[config.mk]
export PLATFORM = ihp-sg13g2
export DESIGN_NAME = bn_stats_seq
export DESIGN_NICKNAME = d
export VERILOG_FILES = /design/src/rtl/bn_pkg.sv /design/src/rtl/bn_ch_counter.sv /design/src/rtl/bn_stats_seq.sv
export SDC_FILE = /design/constraint.sdc
export NUM_CORES = 1
export LEC_CHECK = 0
export CAP_MARGIN = 20
export CORE_ASPECT_RATIO = 0.7
export CORE_MARGIN = 35
export CORE_UTILIZATION = 41
export CTS_BUF_LIST = sg13g2_buf_4 sg13g2_buf_8
export CTS_CLUSTER_DIAMETER = 60
export CTS_CLUSTER_SIZE = 6
export DETAILED_ROUTE_END_ITERATION = 16
export DONT_BUFFER_PORTS = 1
export HOLD_SLACK_MARGIN = 0.15
export PLACE_DENSITY_LB_ADDON = 0.3
export RECOVER_POWER = 100
export SLEW_MARGIN = 0
export SYNTH_ARGS = -nofsm -noshare
export SYNTH_HDL_FRONTEND = slang
export SYNTH_SLANG_ARGS = --single-unit
[constraint.sdc]
create_clock -name clk -period 1.8 [get_ports clk]
set_clock_uncertainty 0.2 [all_clocks]
set_input_delay 0.27 -clock clk [delete_from_list [all_inputs] [get_ports clk]]
set_output_delay 0.27 -clock clk [all_outputs]
set_load 0.05 [all_outputs]
[src/rtl/bn_pkg.sv]
// Shared definitions for the batch-norm statistics sequencer.
// This package holds the FSM state encoding, the fp16 constants and a small sizing helper.
package bn_pkg;

  typedef enum logic [2:0] {
    IDLE  = 3'd0,
    FLUSH = 3'd1,
    MEAN  = 3'd2,
    VAR   = 3'd3,
    OUT   = 3'd4
  } bn_state_t;

  localparam logic [15:0] FP16_ONE  = 16'h3C00;
  localparam logic [15:0] FP16_ZERO = 16'h0000;

  // The larger of three integers. Used to size the shared cycle counter.
  function automatic int max3(input int a, input int b, input int c);
    int m;
    m = (a > b) ? a : b;
    return (m > c) ? m : c;
  endfunction

endpackage

[src/rtl/bn_ch_counter.sv]
// Channel index counter for bn_stats_seq.
// It advances once per finished or dropped result and wraps from NUM_CH-1 to 0.
// The last flag is high while the counter points at the final channel of a batch.
module bn_ch_counter #(
  parameter int NUM_CH = 4
) (
  input  logic                      clk,
  input  logic                      reset,
  input  logic                      advance,
  output logic [$clog2(NUM_CH)-1:0] ch,
  output logic                      last
);

  localparam int CH_W = $clog2(NUM_CH);

  logic [CH_W-1:0] ch_reg;

  // Channel register: step on advance, wrap after the last channel.
  always_ff @(posedge clk or negedge reset) begin
    if (!reset) begin
      ch_reg <= '0;
    end else if (advance) begin
      ch_reg <= (ch_reg == CH_W'(NUM_CH - 1)) ? '0 : ch_reg + 1'b1;
    end
  end

  assign ch   = ch_reg;
  assign last = (ch_reg == CH_W'(NUM_CH - 1));

endmodule

[src/rtl/bn_stats_seq.sv]
// bn_stats_seq: sequences one input vector through a shared mean/variance datapath.
// The sequence is accept -> flush datapath -> wait for mean -> wait for variance -> present result.
// Optional feature: define BN_STATS_TIMEOUT_EN to drop a result stalled for TIMEOUT cycles.
// A dropped result sets the sticky err flag.
module bn_stats_seq
  import bn_pkg::*;
#(
  parameter int DATA_WIDTH = 16,
  parameter int SIZE       = 4,
  parameter int NUM_CH     = 4,
  parameter int LAT_MEAN   = 2,
  parameter int LAT_VAR    = 2,
  parameter int TIMEOUT    = 64
) (
  input  logic                         clk,
  input  logic                         reset,
  input  logic                         in_valid,
  output logic                         in_ready,
  input  logic [DATA_WIDTH*SIZE-1:0]   in_data,
  output logic [DATA_WIDTH*SIZE-1:0]   dp_x,
  output logic                         dp_rst,
  input  logic [DATA_WIDTH-1:0]        dp_mean,
  input  logic [DATA_WIDTH-1:0]        dp_var,
  output logic                         out_valid,
  input  logic                         out_ready,
  output logic [DATA_WIDTH-1:0]        out_mean,
  output logic [DATA_WIDTH-1:0]        out_var,
  output logic [$clog2(NUM_CH)-1:0]    out_ch,
  output logic                         out_last,
  output logic                         busy,
  output logic                         err
);

  localparam int CNT_MAX = max3(LAT_MEAN, LAT_VAR, TIMEOUT);
  localparam int CNT_W   = $clog2(CNT_MAX + 1);

  // Zero-cycle datapath latencies have no state to count through.
  if (LAT_MEAN < 1) begin : g_bad_lat_mean
    $error("bn_stats_seq: LAT_MEAN must be at least 1");
  end
  if (LAT_VAR < 1) begin : g_bad_lat_var
    $error("bn_stats_seq: LAT_VAR must be at least 1");
  end
  if (NUM_CH < 2) begin : g_bad_num_ch
    $error("bn_stats_seq: NUM_CH must be at least 2");
  end

  bn_state_t                     state_reg, state_next;
  logic [CNT_W-1:0]              cnt_reg, cnt_next;
  logic [DATA_WIDTH-1:0]         mean_reg, mean_next;
  logic [DATA_WIDTH-1:0]         var_reg, var_next;
  logic [DATA_WIDTH*SIZE-1:0]    x_reg;
  logic                          accept;
  logic                          ch_advance;

  assign in_ready  = (state_reg == IDLE);
  assign busy      = (state_reg != IDLE);
  assign out_valid = (state_reg == OUT);
  // The datapath is also held in flush for as long as reset is asserted.
  assign dp_rst    = (state_reg == FLUSH) | ~reset;
  assign accept    = in_valid & in_ready;
  assign dp_x      = x_reg;
  assign out_mean  = mean_reg;
  assign out_var   = var_reg;

`ifdef BN_STATS_TIMEOUT_EN
  logic err_reg, err_next;
  assign err = err_reg;
`else
  assign err = 1'b0;
`endif

  // Operand capture: dp_x only changes on an accepted vector, so it is stable until IDLE.
  always_ff @(posedge clk or negedge reset) begin
    if (!reset) begin
      x_reg <= '0;
    end else if (accept) begin
      x_reg <= in_data;
    end
  end

  // State, shared cycle counter and result registers.
  always_ff @(posedge clk or negedge reset) begin
    if (!reset) begin
      state_reg <= IDLE;
      cnt_reg   <= '0;
      mean_reg  <= DATA_WIDTH'(FP16_ZERO);
      var_reg   <= DATA_WIDTH'(FP16_ZERO);
`ifdef BN_STATS_TIMEOUT_EN
      err_reg   <= 1'b0;
`endif
    end else begin
      state_reg <= state_next;
      cnt_reg   <= cnt_next;
      mean_reg  <= mean_next;
      var_reg   <= var_next;
`ifdef BN_STATS_TIMEOUT_EN
      err_reg   <= err_next;
`endif
    end
  end

  // Next-state logic: walk the datapath latencies, then hold the result until it is taken.
  always_comb begin
    state_next = state_reg;
    cnt_next   = cnt_reg;
    mean_next  = mean_reg;
    var_next   = var_reg;
    ch_advance = 1'b0;
`ifdef BN_STATS_TIMEOUT_EN
    err_next   = err_reg;
`endif
    case (state_reg)
      IDLE: begin
        if (accept) begin
          state_next = FLUSH;
        end
      end
      FLUSH: begin
        cnt_next   = '0;
        state_next = MEAN;
      end
      MEAN: begin
        if (cnt_reg == CNT_W'(LAT_MEAN - 1)) begin
          mean_next  = dp_mean;
          cnt_next   = '0;
          state_next = VAR;
        end else begin
          cnt_next = cnt_reg + 1'b1;
        end
      end
      VAR: begin
        if (cnt_reg == CNT_W'(LAT_VAR - 1)) begin
          var_next   = dp_var;
          cnt_next   = '0;
          state_next = OUT;
        end else begin
          cnt_next = cnt_reg + 1'b1;
        end
      end
      OUT: begin
        if (out_ready) begin
          ch_advance = 1'b1;
          state_next = IDLE;
`ifdef BN_STATS_TIMEOUT_EN
        end else if (cnt_reg == CNT_W'(TIMEOUT - 1)) begin
          // Stalled too long: the result is dropped and its channel slot is skipped.
          err_next   = 1'b1;
          ch_advance = 1'b1;
          cnt_next   = '0;
          state_next = IDLE;
        end else begin
          cnt_next = cnt_reg + 1'b1;
`endif
        end
      end
      default: begin
        state_next = IDLE;
      end
    endcase
  end

  bn_ch_counter #(
    .NUM_CH (NUM_CH)
  ) u_ch_counter (
    .clk     (clk),
    .reset   (reset),
    .advance (ch_advance),
    .ch      (out_ch),
    .last    (out_last)
  );

endmodule

[ihp-sg13g2_excerpts/config.mk]
# Excerpt of ihp-sg13g2/config.mk
# The design's config.mk overrides what is set with ?=.
export DONT_USE_CELLS += \
sg13g2_lgcp_1 \
sg13g2_sighold \
sg13g2_slgcp_1 \
sg13g2_dfrbp_2
export IO_PLACER_V ?= Metal2
export IO_PLACER_H ?= Metal3
export CORE_MARGIN ?= 17.5
export PLACE_DENSITY ?= 0.65
export MIN_ROUTING_LAYER    ?= Metal2
export MAX_ROUTING_LAYER    ?= Metal5
[ihp-sg13g2_excerpts/tech.lef]
# Excerpt of ihp-sg13g2/lef/sg13g2_tech.lef
LAYER Metal1
  TYPE ROUTING ;
  DIRECTION HORIZONTAL ;
  PITCH 0.42 ;
  WIDTH 0.16 ;
END Metal1
LAYER Metal2
  TYPE ROUTING ;
  DIRECTION VERTICAL ;
  PITCH 0.48 ;
  WIDTH 0.20 ;
END Metal2
LAYER Metal3
  TYPE ROUTING ;
  DIRECTION HORIZONTAL ;
  PITCH 0.42 ;
  WIDTH 0.20 ;
END Metal3
LAYER Metal4
  TYPE ROUTING ;
  DIRECTION VERTICAL ;
  PITCH 0.48 ;
  WIDTH 0.20 ;
END Metal4
LAYER Metal5
  TYPE ROUTING ;
  DIRECTION HORIZONTAL ;
  PITCH 0.42 ;
  WIDTH 0.20 ;
END Metal5
# Excerpt of ihp-sg13g2/lef/sg13g2_stdcell.lef
SITE CoreSite
  CLASS CORE ;
  SIZE 0.48 BY 3.78 ;
END CoreSite
[ihp-sg13g2_excerpts/setRC.tcl]
# Excerpt of ihp-sg13g2/setRC.tcl
# Resistance in kohm and capacitance in pF, per um of wire. Final timing uses extracted values instead.
set_layer_rc -layer Metal2 -resistance 2.53519E-03 -capacitance 1.69121E-04
set_layer_rc -layer Metal3 -resistance 1.54329E-03 -capacitance 1.82832E-04
set_layer_rc -layer Metal4 -resistance 6.31424E-04 -capacitance 1.66454E-04
set_layer_rc -layer Metal5 -resistance 6.84051E-04 -capacitance 8.57431E-05
set_wire_rc -signal -resistance 2.07259E-03 -capacitance 1.73072E-04
set_wire_rc -clock -resistance 2.48603E-03 -capacitance 1.44812E-04
[ihp-sg13g2_excerpts/cells.lib]
/* Parts of the Liberty data used for synthesis and timing (excerpt, values as in the source).
   Cells: for some kinds of gate, the type with the most total area after synthesis (run 1). Some
   cells of the worst setup path after layout (run 1) are included. Delay tables are given for some
   arcs of that path, cut to the rows and columns near its slews and loads. Where several tables fit
   an arc's edges, the slowest sets its delay; tables that set no delay on this path are left out.
   Other cells, attributes and tables are omitted. */
/* ihp-sg13g2/lib/sg13g2_stdcell_typ_1p20V_25C.lib */
library (sg13g2_stdcell_typ_1p20V_25C) {
  delay_model : table_lookup;
  capacitive_load_unit (1,pf);
  leakage_power_unit : "1pW";
  time_unit : "1ns";
  voltage_unit : "1V";
  nom_temperature : 25;
  nom_voltage : 1.2;
  operating_conditions (sg13g2_stdcell_typ_1p20V_25C) {
    process : 1;
    temperature : 25;
    voltage : 1.2;
  }
  lu_table_template (TIMING_DELAY_7x7ds1) {
    variable_1 : input_net_transition;
    variable_2 : total_output_net_capacitance;
  }
  cell (sg13g2_buf_1) {
    area : 7.2576;
    cell_leakage_power : 110.317;
    pin (X) {
      direction : "output";
      function : "A";
    }
    pin (A) {
      direction : "input";
      capacitance : 0.00226339;
      rise_capacitance : 0.00229273;
      fall_capacitance : 0.00223405;
    }
  }
  cell (sg13g2_buf_2) {
    area : 9.072;
    pin (X) {
      direction : "output";
      function : "A";
      timing () {
        related_pin : "A";
        timing_sense : positive_unate;
        timing_type : combinational;
        cell_rise (TIMING_DELAY_7x7ds1) {
          index_1 ("0.0966, 0.174, 0.3294");
          index_2 ("0.0468, 0.078");
          values ( \
            "0.164723, 0.20844", \
            "0.190429, 0.234213", \
            "0.229717, 0.272788" \
          );
        }
      }
    }
    pin (A) {
      direction : "input";
      capacitance : 0.00261926;
      rise_capacitance : 0.002663;
      fall_capacitance : 0.00257552;
    }
  }
  cell (sg13g2_dfrbpq_1) {
    area : 48.9888;
    cell_leakage_power : 510.516;
    pin (Q) {
      direction : "output";
      function : "IQ";
      timing () {
        related_pin : "CLK";
        timing_sense : non_unate;
        timing_type : rising_edge;
        cell_fall (TIMING_DELAY_7x7ds1) {
          index_1 ("0.0186, 0.0966");
          index_2 ("0.001, 0.0234, 0.039");
          values ( \
            "0.154285, 0.209118, 0.243731", \
            "0.191894, 0.246853, 0.281603" \
          );
        }
      }
    }
    pin (CLK) {
      direction : "input";
      capacitance : 0.00276968;
      rise_capacitance : 0.00296935;
      fall_capacitance : 0.00253673;
    }
    pin (D) {
      direction : "input";
      capacitance : 0.00141962;
      rise_capacitance : 0.00140953;
      fall_capacitance : 0.00142972;
    }
    pin (RESET_B) {
      direction : "input";
      capacitance : 0.00508666;
      rise_capacitance : 0.00509659;
      fall_capacitance : 0.00507838;
    }
    ff (IQ,IQN) {
      clear : "RESET_B'";
      clocked_on : "CLK";
      next_state : "D";
    }
  }
  cell (sg13g2_mux2_1) {
    area : 18.144;
    cell_leakage_power : 246.339;
    pin (X) {
      direction : "output";
      function : "(!S*A0)+(S*A1)";
    }
    pin (A0) {
      direction : "input";
      capacitance : 0.00278055;
      rise_capacitance : 0.00282301;
      fall_capacitance : 0.00273808;
    }
    pin (A1) {
      direction : "input";
      capacitance : 0.00288461;
      rise_capacitance : 0.0029269;
      fall_capacitance : 0.00284232;
    }
    pin (S) {
      direction : "input";
      capacitance : 0.00505031;
      rise_capacitance : 0.00509659;
      fall_capacitance : 0.00500403;
    }
  }
  cell (sg13g2_mux2_2) {
    area : 19.9584;
    pin (X) {
      direction : "output";
      function : "(!S*A0)+(S*A1)";
      timing () {
        related_pin : "S";
        timing_sense : negative_unate;
        timing_type : combinational;
        when : "(A0 * !A1)";
        cell_fall (TIMING_DELAY_7x7ds1) {
          index_1 ("0.0966, 0.174");
          index_2 ("0.001, 0.0468");
          values ( \
            "0.193317, 0.272163", \
            "0.214624, 0.293276" \
          );
        }
      }
    }
    pin (A0) {
      direction : "input";
      capacitance : 0.00277208;
      rise_capacitance : 0.00281155;
      fall_capacitance : 0.0027326;
    }
    pin (A1) {
      direction : "input";
      capacitance : 0.00287527;
      rise_capacitance : 0.00291488;
      fall_capacitance : 0.00283566;
    }
    pin (S) {
      direction : "input";
      capacitance : 0.00504218;
      rise_capacitance : 0.0050886;
      fall_capacitance : 0.00499575;
    }
  }
  cell (sg13g2_nand2_1) {
    area : 7.2576;
    cell_leakage_power : 81.2456;
    pin (Y) {
      direction : "output";
      function : "!(A*B)";
    }
    pin (A) {
      direction : "input";
      capacitance : 0.00288593;
      rise_capacitance : 0.00292764;
      fall_capacitance : 0.00284422;
    }
    pin (B) {
      direction : "input";
      capacitance : 0.00297812;
      rise_capacitance : 0.00309603;
      fall_capacitance : 0.0028602;
    }
  }
  cell (sg13g2_nand4_1) {
    area : 10.8864;
    pin (Y) {
      direction : "output";
      function : "!(A*B*C*D)";
      timing () {
        related_pin : "C";
        timing_sense : negative_unate;
        timing_type : combinational;
        cell_fall (TIMING_DELAY_7x7ds1) {
          index_1 ("0.0966, 0.174");
          index_2 ("0.001, 0.0234");
          values ( \
            "0.10484, 0.287102", \
            "0.122763, 0.31317" \
          );
        }
      }
    }
    pin (A) {
      direction : "input";
      capacitance : 0.00287103;
      rise_capacitance : 0.00290247;
      fall_capacitance : 0.00283958;
    }
    pin (B) {
      direction : "input";
      capacitance : 0.00301034;
      rise_capacitance : 0.00310698;
      fall_capacitance : 0.00291369;
    }
    pin (C) {
      direction : "input";
      capacitance : 0.00302907;
      rise_capacitance : 0.00313842;
      fall_capacitance : 0.00291972;
    }
    pin (D) {
      direction : "input";
      capacitance : 0.00299934;
      rise_capacitance : 0.00312127;
      fall_capacitance : 0.00287742;
    }
  }
  cell (sg13g2_nor3_1) {
    area : 9.072;
    pin (Y) {
      direction : "output";
      function : "!(A+B+C)";
      timing () {
        related_pin : "A";
        timing_sense : negative_unate;
        timing_type : combinational;
        cell_rise (TIMING_DELAY_7x7ds1) {
          index_1 ("0.0186, 0.0966");
          index_2 ("0.001, 0.0234");
          values ( \
            "0.0767666, 0.275602", \
            "0.10234, 0.302984" \
          );
        }
      }
    }
    pin (A) {
      direction : "input";
      capacitance : 0.00301098;
      rise_capacitance : 0.00297013;
      fall_capacitance : 0.00305182;
    }
    pin (B) {
      direction : "input";
      capacitance : 0.00302226;
      rise_capacitance : 0.00301265;
      fall_capacitance : 0.00303188;
    }
    pin (C) {
      direction : "input";
      capacitance : 0.00289876;
      rise_capacitance : 0.00297618;
      fall_capacitance : 0.00282134;
    }
  }
  cell (sg13g2_nor3_2) {
    area : 16.3296;
    pin (Y) {
      direction : "output";
      function : "!(A+B+C)";
      timing () {
        related_pin : "B";
        timing_sense : negative_unate;
        timing_type : combinational;
        cell_rise (TIMING_DELAY_7x7ds1) {
          index_1 ("0.174, 0.3294");
          index_2 ("0.001, 0.0468, 0.078");
          values ( \
            "0.103805, 0.324675, 0.46273", \
            "0.121817, 0.374676, 0.516109" \
          );
        }
      }
    }
    pin (A) {
      direction : "input";
      capacitance : 0.00575969;
      rise_capacitance : 0.00569391;
      fall_capacitance : 0.00582547;
    }
    pin (B) {
      direction : "input";
      capacitance : 0.0057518;
      rise_capacitance : 0.00575015;
      fall_capacitance : 0.00575344;
    }
    pin (C) {
      direction : "input";
      capacitance : 0.00557185;
      rise_capacitance : 0.00574315;
      fall_capacitance : 0.00540054;
    }
  }
}
# Word level (Yosys, flattened, before mapping)
# Cells that the tools add are included.
dict set report classes {
  mux 10
  n_reduce_logical 7
  eq_ne 10
  add_sub_neg 2
  bitwise_logic 3
}
# operator n
set ops {}
lappend ops {{3-bit one-hot mux with 5 select lines} 1}
lappend ops {{7-bit one-hot mux with 2 select lines} 1}
lappend ops {{3-bit two-way mux} 4}
lappend ops {{7-bit by 1-bit adder with 7-bit output (second input constant)} 1}
lappend ops {{7-bit by 1-bit equality test with 1-bit output (second input constant)} 1}
lappend ops {{7-bit two-way mux} 1}
lappend ops {{3-bit by 2-bit equality test with 1-bit output (second input constant)} 2}
lappend ops {{2-bit by 1-bit != test with 1-bit output (second input constant)} 2}
lappend ops {{2-bit != test (second input constant)} 2}
lappend ops {{2-bit AND reduction} 2}
lappend ops {{4-bit AND reduction} 1}
lappend ops {{3-bit by 1-bit equality test with 1-bit output (second input constant)} 1}
lappend ops {{3-bit equality test (second input constant)} 1}
lappend ops {{3-bit logical NOT} 1}
lappend ops {{3-bit nonzero test} 1}
lappend ops {{2-bit by 1-bit adder with 2-bit output (second input constant)} 1}
lappend ops {{2-bit equality test (second input constant)} 1}
lappend ops {{1-bit two-way mux} 2}
lappend ops {{2-bit two-way mux} 1}
lappend ops {{2-bit nonzero test} 1}
lappend ops {{2-bit OR reduction} 1}
lappend ops {{1-bit AND} 1}
lappend ops {{1-bit inverter} 1}
lappend ops {{1-bit bitwise OR} 1}
dict set report totals {
  reg_bits 108
}

# Depth between registers and ports, before layout
# Gate-level depths: netlist (run 1).
dict set report depth {
  ltp_word 4
  ltp_mapped 6
  depth_no_buf 4
}

# Modules after synthesis
# A second synthesis (run 1) with hierarchy kept.
dict set report unflattened {
  hier_cells 283
  area_unflattened_um2 7828.9
}
# module seq_area_each_um2 area_each_um2 cells_each instances
set modules_own_cells {}
lappend modules_own_cells {bn_stats_seq 5192.8 7682.0 277 1}
lappend modules_own_cells {bn_ch_counter 98.0 147.0 6 1}

# Worst setup path after synthesis (run 1)
# No wires, ideal clock.
dict set report synth_timing {
  path_type {register to register}
  startpoint {register state_reg[2]}
  endpoint {register x_reg[0], in the netlist dp_x[0]}
  t_arrival_ps 1471
  setup_time_ps 121
  stages_incl_launch_ff 7
  slack_ps 8
  path_cell_list {dfrbpq_1 > buf_2 > nor3_1 > nand2_1 > buf_2 > buf_1 > mux2_1}
}
dict set report synth_between {
  elab_chain_len 2
}
# element line
set synth_lines {}
lappend synth_lines {{start, declared} bn_stats_seq.sv:48} ;# bn_state_t state_reg, state_next;
lappend synth_lines {{start signal, assigned} bn_stats_seq.sv:93} ;# state_reg <= state_next;
lappend synth_lines {{3-bit logical NOT} bn_stats_seq.sv:56} ;# assign in_ready = (state_reg == IDLE);
lappend synth_lines {{named net in_ready} bn_stats_seq.sv:18} ;# output logic in_ready,
lappend synth_lines {{1-bit AND} bn_stats_seq.sv:61} ;# assign accept = in_valid & in_ready;
lappend synth_lines {{end signal, assigned} bn_stats_seq.sv:78} ;# x_reg <= in_data;
lappend synth_lines {{end, declared} bn_stats_seq.sv:52} ;# logic [DATA_WIDTH*SIZE-1:0] x_reg;
# The timed path passes the listed nets, and every way through them passes these cells.
# A chain may end at the register's enable or synchronous reset.

# Final worst setup path (run 1)
dict set report layout_timing {
  startpoint {register cnt_reg[2]}
  endpoint {register var_reg[5], in the netlist out_var[5]}
}
dict set report layout_between {
  elab_chain_len 2
}
# element line
set layout_lines {}
lappend layout_lines {{start, declared} bn_stats_seq.sv:49} ;# logic [CNT_W-1:0] cnt_reg, cnt_next;
lappend layout_lines {{start signal, assigned} bn_stats_seq.sv:94} ;# cnt_reg <= cnt_next;
lappend layout_lines {{7-bit by 1-bit equality test with 1-bit output} bn_stats_seq.sv:133} ;# if (cnt_reg == CNT_W'(LAT_VAR - 1)) begin
lappend layout_lines {{2-bit AND reduction (no line)} n/a}
lappend layout_lines {{end signal, assigned} bn_stats_seq.sv:88} ;# var_reg <= DATA_WIDTH'(FP16_ZERO);
lappend layout_lines {{end signal, assigned} bn_stats_seq.sv:96} ;# var_reg <= var_next;
lappend layout_lines {{end, declared} bn_stats_seq.sv:51} ;# logic [DATA_WIDTH-1:0] var_reg, var_next;
# Every way passes these cells.

# Use of the excerpt's cells after synthesis (run 1)
# lib_cell n area_um2
set synth_cells_by_type {}
lappend synth_cells_by_type {dfrbpq_1 108 5290.8}
lappend synth_cells_by_type {mux2_1 90 1633.0}
lappend synth_cells_by_type {mux2_2 8 159.7}
lappend synth_cells_by_type {nand2_1 10 72.6}
lappend synth_cells_by_type {buf_1 8 58.1}
lappend synth_cells_by_type {nor3_2 2 32.7}
lappend synth_cells_by_type {buf_2 3 27.2}
lappend synth_cells_by_type {nor3_1 3 27.2}
lappend synth_cells_by_type {nand4_1 2 21.8}
lappend synth_cells_by_type {{other types (18)} 50 473.5}
lappend synth_cells_by_type {total 284 7796.4}

# Cell delays on the worst setup path of the routed design (run 1)
# With extracted wires. A load is pins plus wire; the timer also models wire resistance, so a delay can differ from the table's value at that load.
dict set report layout_launch {
  path_type {register to register}
  launch_clock_arrival_ns 0.2296
}
# lib_cell arc edge_in_out wire_delay_in_ns in_slew_ns output_load_pF cell_delay_ns
set layout_arcs {}
lappend layout_arcs {dfrbpq_1 {CLK -> Q} {rise -> fall} 0.0000 0.0329 0.0291 0.2285}
lappend layout_arcs {nor3_1 {A -> Y} {fall -> rise} 0.0004 0.0949 0.0084 0.1682}
lappend layout_arcs {nand4_1 {C -> Y} {rise -> fall} 0.0000 0.1494 0.0206 0.2810}
lappend layout_arcs {nor3_2 {B -> Y} {fall -> rise} 0.0003 0.2554 0.0368 0.2989}
lappend layout_arcs {buf_2 {A -> X} {rise -> rise} 0.0003 0.2756 0.0529 0.2243}
lappend layout_arcs {mux2_2 {S -> X} {rise -> fall} 0.0005 0.1163 0.0031 0.2023}
dict set report layout_capture {
  t_arrival_ns 1.6344
  required_time_ns 1.7113
  slack_ns 0.0769
}

==> results of run 1 <==
[per-stage QoR]
step            util  instances  total power [mW]  cell area (sq um)
6_report       0.546        411              10.2               9860
5_1_grt        0.546        411              10.6               9860
4_1_cts        0.547        411              10.2               9870
3_5_place_dp   0.433        290              8.82               7820
3_3_place_gp   0.433        290              8.79               7820
2_1_floorplan      -        284              8.20               7800
[layout make-up]
| class | instances | area (sq um) |
|---|---|---|
| timing repair buffer | 120 | 1790 |
| clock inverter | 4 | 21.8 |
| inverter | 10 | 54.4 |
| sequential | 108 | 5290 |
| clock buffer | 17 | 401 |
| tie | 1 | 7.26 |
| multi-input combinational | 151 | 2300 |
| fill | 846 | 8190 |
[worst reg2reg max path: stages (launching register included)]
cell and delay, ns:
dfrbpq_1 0.23, nor3_1 0.17, nand4_1 0.28, nor3_2 0.30, buf_2 0.22, mux2_2 0.20
[logic make-up after synthesis]
group | Yosys count
flops | 108
mux | 98
simple gates | 37
buf+inv | 24
compound gates | 13
xor+xnor | 3
other cells | 1
[cells in the final DEF (no fill, tap or decap), drive strengths merged]
master,instances
xnor2,3
buf,37
or2,1
dlygate4sd3,100
nand2,10
tielo,1
a22oi,2
nand3,4
a221oi,1
a21oi,3
a21o,1
inv,14
mux2,98
nor3,5
nor4,2
nand4,2
and4,1
dfrbpq,108
nor2,7
and2,2
nand2b,2
o21ai,6
or3,1
[layer usage]
layer / vias up / routed length [um] / GRT usage
Metal1: 1335 / - / -
Metal2: 1305 / 9780 / 0.133
Metal3: 24 / 11100 / 0.117
Metal4: 3 / 82 / 0
Metal5: - / 37 / 0
[power breakdown]
part / switching, mW / total [mW] / internal [mW]
registers: 2.48 / 7.32 / 4.83
clock network: 0.560 / 1.26 / 0.695
logic: 0.575 / 1.61 / 1.03
[path summary, 6_finish.rpt]
kind	to	start	depth (start not counted)	slack (ns)
setup / recovery	out_var[5]$_DFFE_PN0P_	cnt_reg[2]$_DFFE_PN0P_	5	0.08
hold / removal	out_mean[9]$_DFFE_PN0P_	reset	0	-0.05
setup reg to reg	out_var[5]$_DFFE_PN0P_	cnt_reg[2]$_DFFE_PN0P_	5	0.08
hold reg to reg	cnt_reg[5]$_DFFE_PN0P_	cnt_reg[5]$_DFFE_PN0P_	2	0.16
max in group asynchronous	dp_x[6]$_DFFE_PN0P_	reset	0	1.38
min in group clk	cnt_reg[5]$_DFFE_PN0P_	cnt_reg[5]$_DFFE_PN0P_	2	0.16
==> results.py, run 1 <==
metrics = {
    "critical_path": {
        "cp_max_fo": 8,
        "critPathRequiredTime_ns": 1.71,
        "startpoint_type": "flop",
        "crit_family": "simple AND/OR/NAND/NOR gates",
        "crit_slowest_cell": "nor3_2",
        "crit_buf_inv": 1,
        "endpoint_kind": "flop",
        "critPathKind": "flop to flop",
        "path_cells": "nor3_1 > nand4_1 > nor3_2 > buf_2 > mux2_2",
        "cp.arrival_ns": 1.63,
        "slowest_delay_ns": 0.30,
    },
    "run": {
        "cap_violations": 0,
    },
    "floorplanning": {
        "num_rows": 29,
        "ios": 204,
        "die_y_um": 185,
        "fp.dieW_um": 235,
        "initial_utilization": 0.432,
        "fp.dieArea_sq_mm": 0.0435,
        "core_area_sq_mm": 0.0180,
        "n_tap_cell": 0,
    },
    "synth": {
        "synth_comb_area_leader": "multiplexers",
        "synthTopCellsByCount": "dfrbpq_1 (108), mux2_1 (90), inv_1 (10), nand2_1 (10)",
        "synthMuxAreaShare": 0.230,
        "synth.cell_area_sq_mm": 0.00780,
        "syn-instance-count": 284,
        "synthDistinctLibCells": 27,
        "yosysTopAreaCell": "dfrbpq_1",
        "synth_area_leaders": "dfrbpq_1 (68%), mux2_1 (21%), mux2_2 (2.0%), nand2_1 (0.93%), buf_1 (0.74%)",
        "ys_seq_elements": 108,
        "yosysSeqAreaShare": 0.679,
        "synth_compound_area_frac": 0.0167,
        "yosysMostFrequentCell": "dfrbpq_1",
        "synth_flop_cell": "dfrbpq_1",
        "synthSimpleGateAreaFrac": 0.0435,
        "avgSynthCellArea_sq_um": 27.5,
        "synthDominantCellAreaShare": 0.679,
        "syn-num-nets": 384,
        "synth-xor-area-share": 0.00559,
        "yosysWarnings": 1,
    },
    "grt": {
        "grt_pass1_vias": 3035,
        "grt_max_degree": 110,
        "antenna_found_initial": 0,
        "grt_pass1_wl_um": 28600,
        "track_usage": 0.0623,
        "overflow": 0,
    },
    "clock_network": {
        "clock_path_buffers": 2,
        "clock_latency_ns": 0.23,
        "clkTransAtPathRegs_ns": 0.03,
        "cts_tree": "done",
        "h-tree-depth": 4,
        "cts_resized": 0,
        "cts-root-buf": "buf_8",
        "numCtsBuffers": 17,
        "cts_setup_buffers": 0,
        "hold_buffers": 100,
        "cts.sinks": 108,
    },
    "place": {
        "hpwl_um": 15500,
        "gp_congestion": 0.628,
        "portBuffers": 0,
        "place_ws_ns": 0.173,
    },
    "cells_and_area": {
        "nets": 509,
        "largest_reg_flops": 64,
        "final_layout_size_suffix_gt1_frac": 0.0730,
        "diodes": 0,
        "areaGrowthSynthToFinish_pct": 26.5,
    },
    "outcome": {
        "outcome": "complete, but fails checks",
        "violations": "negative hold slack, max-fanout violations",
    },
    "timing": {
        "finalCritPeriodShare": 0.957,
        "fin_setup_tns_ns": 0,
        "tightest_slew_ns": 0.303,
        "drv_slew": 0,
        "final.min_clock_period_ns": 1.72,
        "drv_fanout": 1,
        "finalHoldViolCount": 108,
        "setup_viol": 0,
        "fin_ws_ns": 0.0769,
        "rsz0062_at_grt": "false",
        "fin_hold_ws_ns": -0.0504,
        "fmax_mhz": 580,
        "max_slew_margin": 0.879,
    },
    "detailed_routing": {
        "wirelength_um": 21000,
        "drt_iter0_drc": 103,
        "via_per_inst": 6.49,
        "drc": 0,
        "vias": 2667,
        "wl_per_cell_um": 51.0,
        "ant_nets": 0,
        "drtPass1Iterations": 4,
    },
    "power": {
        "peakVddDrop_uv": 7830,
        "pwr_density_cell_mw_per_mm2": 1030,
        "p_leak_nw": 612,
    },
    "hold_path": {
        "hold_path_class": "input pin to async pin",
    },
}
Note: power is estimated with default switching activity, not from simulation.
==> run 2: changes to the inputs <==
--- a/config.mk
+++ b/config.mk
@@ -16,7 +16,7 @@
 export DONT_BUFFER_PORTS = 1
 export HOLD_SLACK_MARGIN = 0.15
 export PLACE_DENSITY_LB_ADDON = 0.3
-export RECOVER_POWER = 100
+export SKIP_LAST_GASP = 1
 export SLEW_MARGIN = 0
 export SYNTH_ARGS = -nofsm -noshare
 export SYNTH_HDL_FRONTEND = slang
==> results.py, run 2 (synthesized netlist as in run 1, its figures left out) <==
metrics = {
    "cells_and_area": {
        "nets": 509,
        "num-fill-cells": 843,
        "diodes": 0,
        "final_layout_size_suffix_gt1_frac": 0.0803,
        "final_common_cell": "dfrbpq_1",
        "largest_reg_flops": 64,
        "layout_common_cells": "dfrbpq_1 (108), dlygate4sd3_1 (100), mux2_1 (90)",
        "finalNonFillerCells": 411,
        "areaGrowthSynthToFinish_pct": 26.6,
        "seq_area_sq_mm": 0.00529,
        "finish.instance_area_sq_mm": 0.00987,
        "multi_input_area_sq_mm": 0.00231,
    },
    "clock_network": {
        "h-tree-depth": 4,
        "cts_resized": 0,
        "cts-root-buf": "buf_8",
        "clock_path_buffers": 2,
        "cts_tree": "done",
        "clkTransAtPathRegs_ns": 0.03,
        "cts.sinks": 108,
        "clock_latency_ns": 0.23,
        "numCtsBuffers": 17,
        "hold_buffers": 100,
        "cts_setup_buffers": 0,
    },
    "critical_path": {
        "endpoint_kind": "flop",
        "r2r_end": "out_var[5]$_DFFE_PN0P_",
        "critPathRequiredTime_ns": 1.71,
        "startpoint_type": "flop",
        "slowest_delay_ns": 0.30,
        "rrSetupSlack_ns": 0.14,
        "cp_max_fo": 8,
        "cp.arrival_ns": 1.57,
        "crit_family": "simple AND/OR/NAND/NOR gates",
        "path_cells": "nor3_2 > nand4_1 > nor3_2 > buf_2 > mux2_2",
        "crit_slowest_cell": "nor3_2",
        "reg2reg_depth": 5,
        "critPathKind": "flop to flop",
        "cp_common_cell": "nor3_2",
        "crit_buf_inv": 1,
        "reg2reg_from": "cnt_reg[2]$_DFFE_PN0P_",
    },
    "floorplanning": {
        "fp.dieArea_sq_mm": 0.0435,
        "fp.dieW_um": 235,
        "die_y_um": 185,
        "num_rows": 29,
        "n_tap_cell": 0,
        "initial_utilization": 0.432,
        "core_area_sq_mm": 0.0180,
        "ios": 204,
    },
    "power": {
        "pwr_density_cell_mw_per_mm2": 1030,
        "peakVddDrop_uv": 7830,
        "seqPwrFrac": 0.719,
        "power.switching_mw": 3.63,
        "p_int_mw": 6.56,
        "p_total_mw": 10.2,
        "clkPwrFrac": 0.123,
        "switching_share": 0.356,
        "p_comb_frac": 0.158,
        "p_leak_nw": 611,
    },
    "detailed_routing": {
        "ant_nets": 0,
        "wirelength_um": 21000,
        "via_per_inst": 6.55,
        "wl_per_cell_um": 51.0,
        "drt_iter0_drc": 90,
        "drtPass1Iterations": 4,
        "drc": 0,
        "vias": 2694,
    },
    "hold_path": {
        "hold_path_class": "input pin to async pin",
    },
    "grt": {
        "grt_max_degree": 110,
        "track_usage": 0.0623,
        "grt_pass1_vias": 3035,
        "grt_pass1_wl_um": 28600,
        "overflow": 0,
        "antenna_found_initial": 0,
    },
    "timing": {
        "fmax_mhz": 602,
        "setup_viol": 0,
        "fin_hold_ws_ns": -0.0493,
        "drv_slew": 0,
        "final.min_clock_period_ns": 1.66,
        "finalHoldViolCount": 108,
        "fin_setup_tns_ns": 0,
        "rsz0062_at_grt": "false",
        "max_slew_margin": 0.876,
        "tightest_slew_ns": 0.310,
        "drv_fanout": 1,
        "finalCritPeriodShare": 0.923,
    },
    "place": {
        "gp_congestion": 0.628,
        "placedCellCount": 290,
        "hpwl_um": 15500,
        "dpl_cell_area_sq_mm": 0.00782,
        "portBuffers": 0,
    },
    "run": {
        "cap_violations": 0,
    },
    "outcome": {
        "outcome": "complete, but fails checks",
        "violations": "negative hold slack, max-fanout violations",
    },
}
==> run 2: area by class of cell <==
type	instances	share of cell area
Clock buffer	17	0.0406
Clock inverter	4	0.00221
Inverter	10	0.00551
Multi-Input combinational cell	151	0.234
Sequential cell	108	0.536
Tie cell	1	0.000735
Timing Repair Buffer	120	0.181
==> run 2: power by group through the flow <==
stage | registers [mW] | clock network (mW) | logic [mW]
detailed placement | 7.38 | 0 | 1.44
CTS | 7.37 | 1.28 | 1.60
global placement | 7.40 | 0 | 1.38
global route | 7.47 | 1.37 | 1.74
finish | 7.32 | 1.26 | 1.61
floorplan | 6.95 | 0 | 1.25
==> run 2: routing by layer <==
metal   wire, um  GRT usage  vias up
Metal1         -          -     1336
Metal3     11100      0.117       22
Metal5         0          0        -
Metal2      9750      0.133     1336
Metal4        71          0        0
==> run 2: worst reg2reg max path, stage by stage, from the launching register on <==
cell,delay (ns)
dfrbpq_1,0.23
nor3_2,0.13
nand4_1,0.26
nor3_2,0.30
buf_2,0.22
mux2_2,0.20
==> run 2: worst max-delay path by stage <==
stage                        startpoint                     end  slack (ns)  cells past startpoint
2_1_floorplan  state_reg[2]$_DFFE_PN0P_     dp_x[0]$_DFFE_PN0P_       0.008                      6
3_3_place_gp     cnt_reg[2]$_DFFE_PN0P_  out_var[5]$_DFFE_PN0P_        0.22                      5
3_5_place_dp     cnt_reg[2]$_DFFE_PN0P_  out_var[2]$_DFFE_PN0P_        0.17                      5
4_1_cts        state_reg[1]$_DFFE_PN0P_                    busy        0.11                      4
5_1_grt        state_reg[1]$_DFFE_PN0P_                    busy        0.04                      4
6_report         cnt_reg[2]$_DFFE_PN0P_  out_var[5]$_DFFE_PN0P_        0.14                      5
==> run 2: through the flow <==
step	setup WS [ns]	utilization
after CTS	0.113	0.547
after global routing	0.0444	0.547
after global placement	0.221	0.433
after floorplan	0.00809	-
final	0.139	0.547
after detailed placement	0.173	0.433
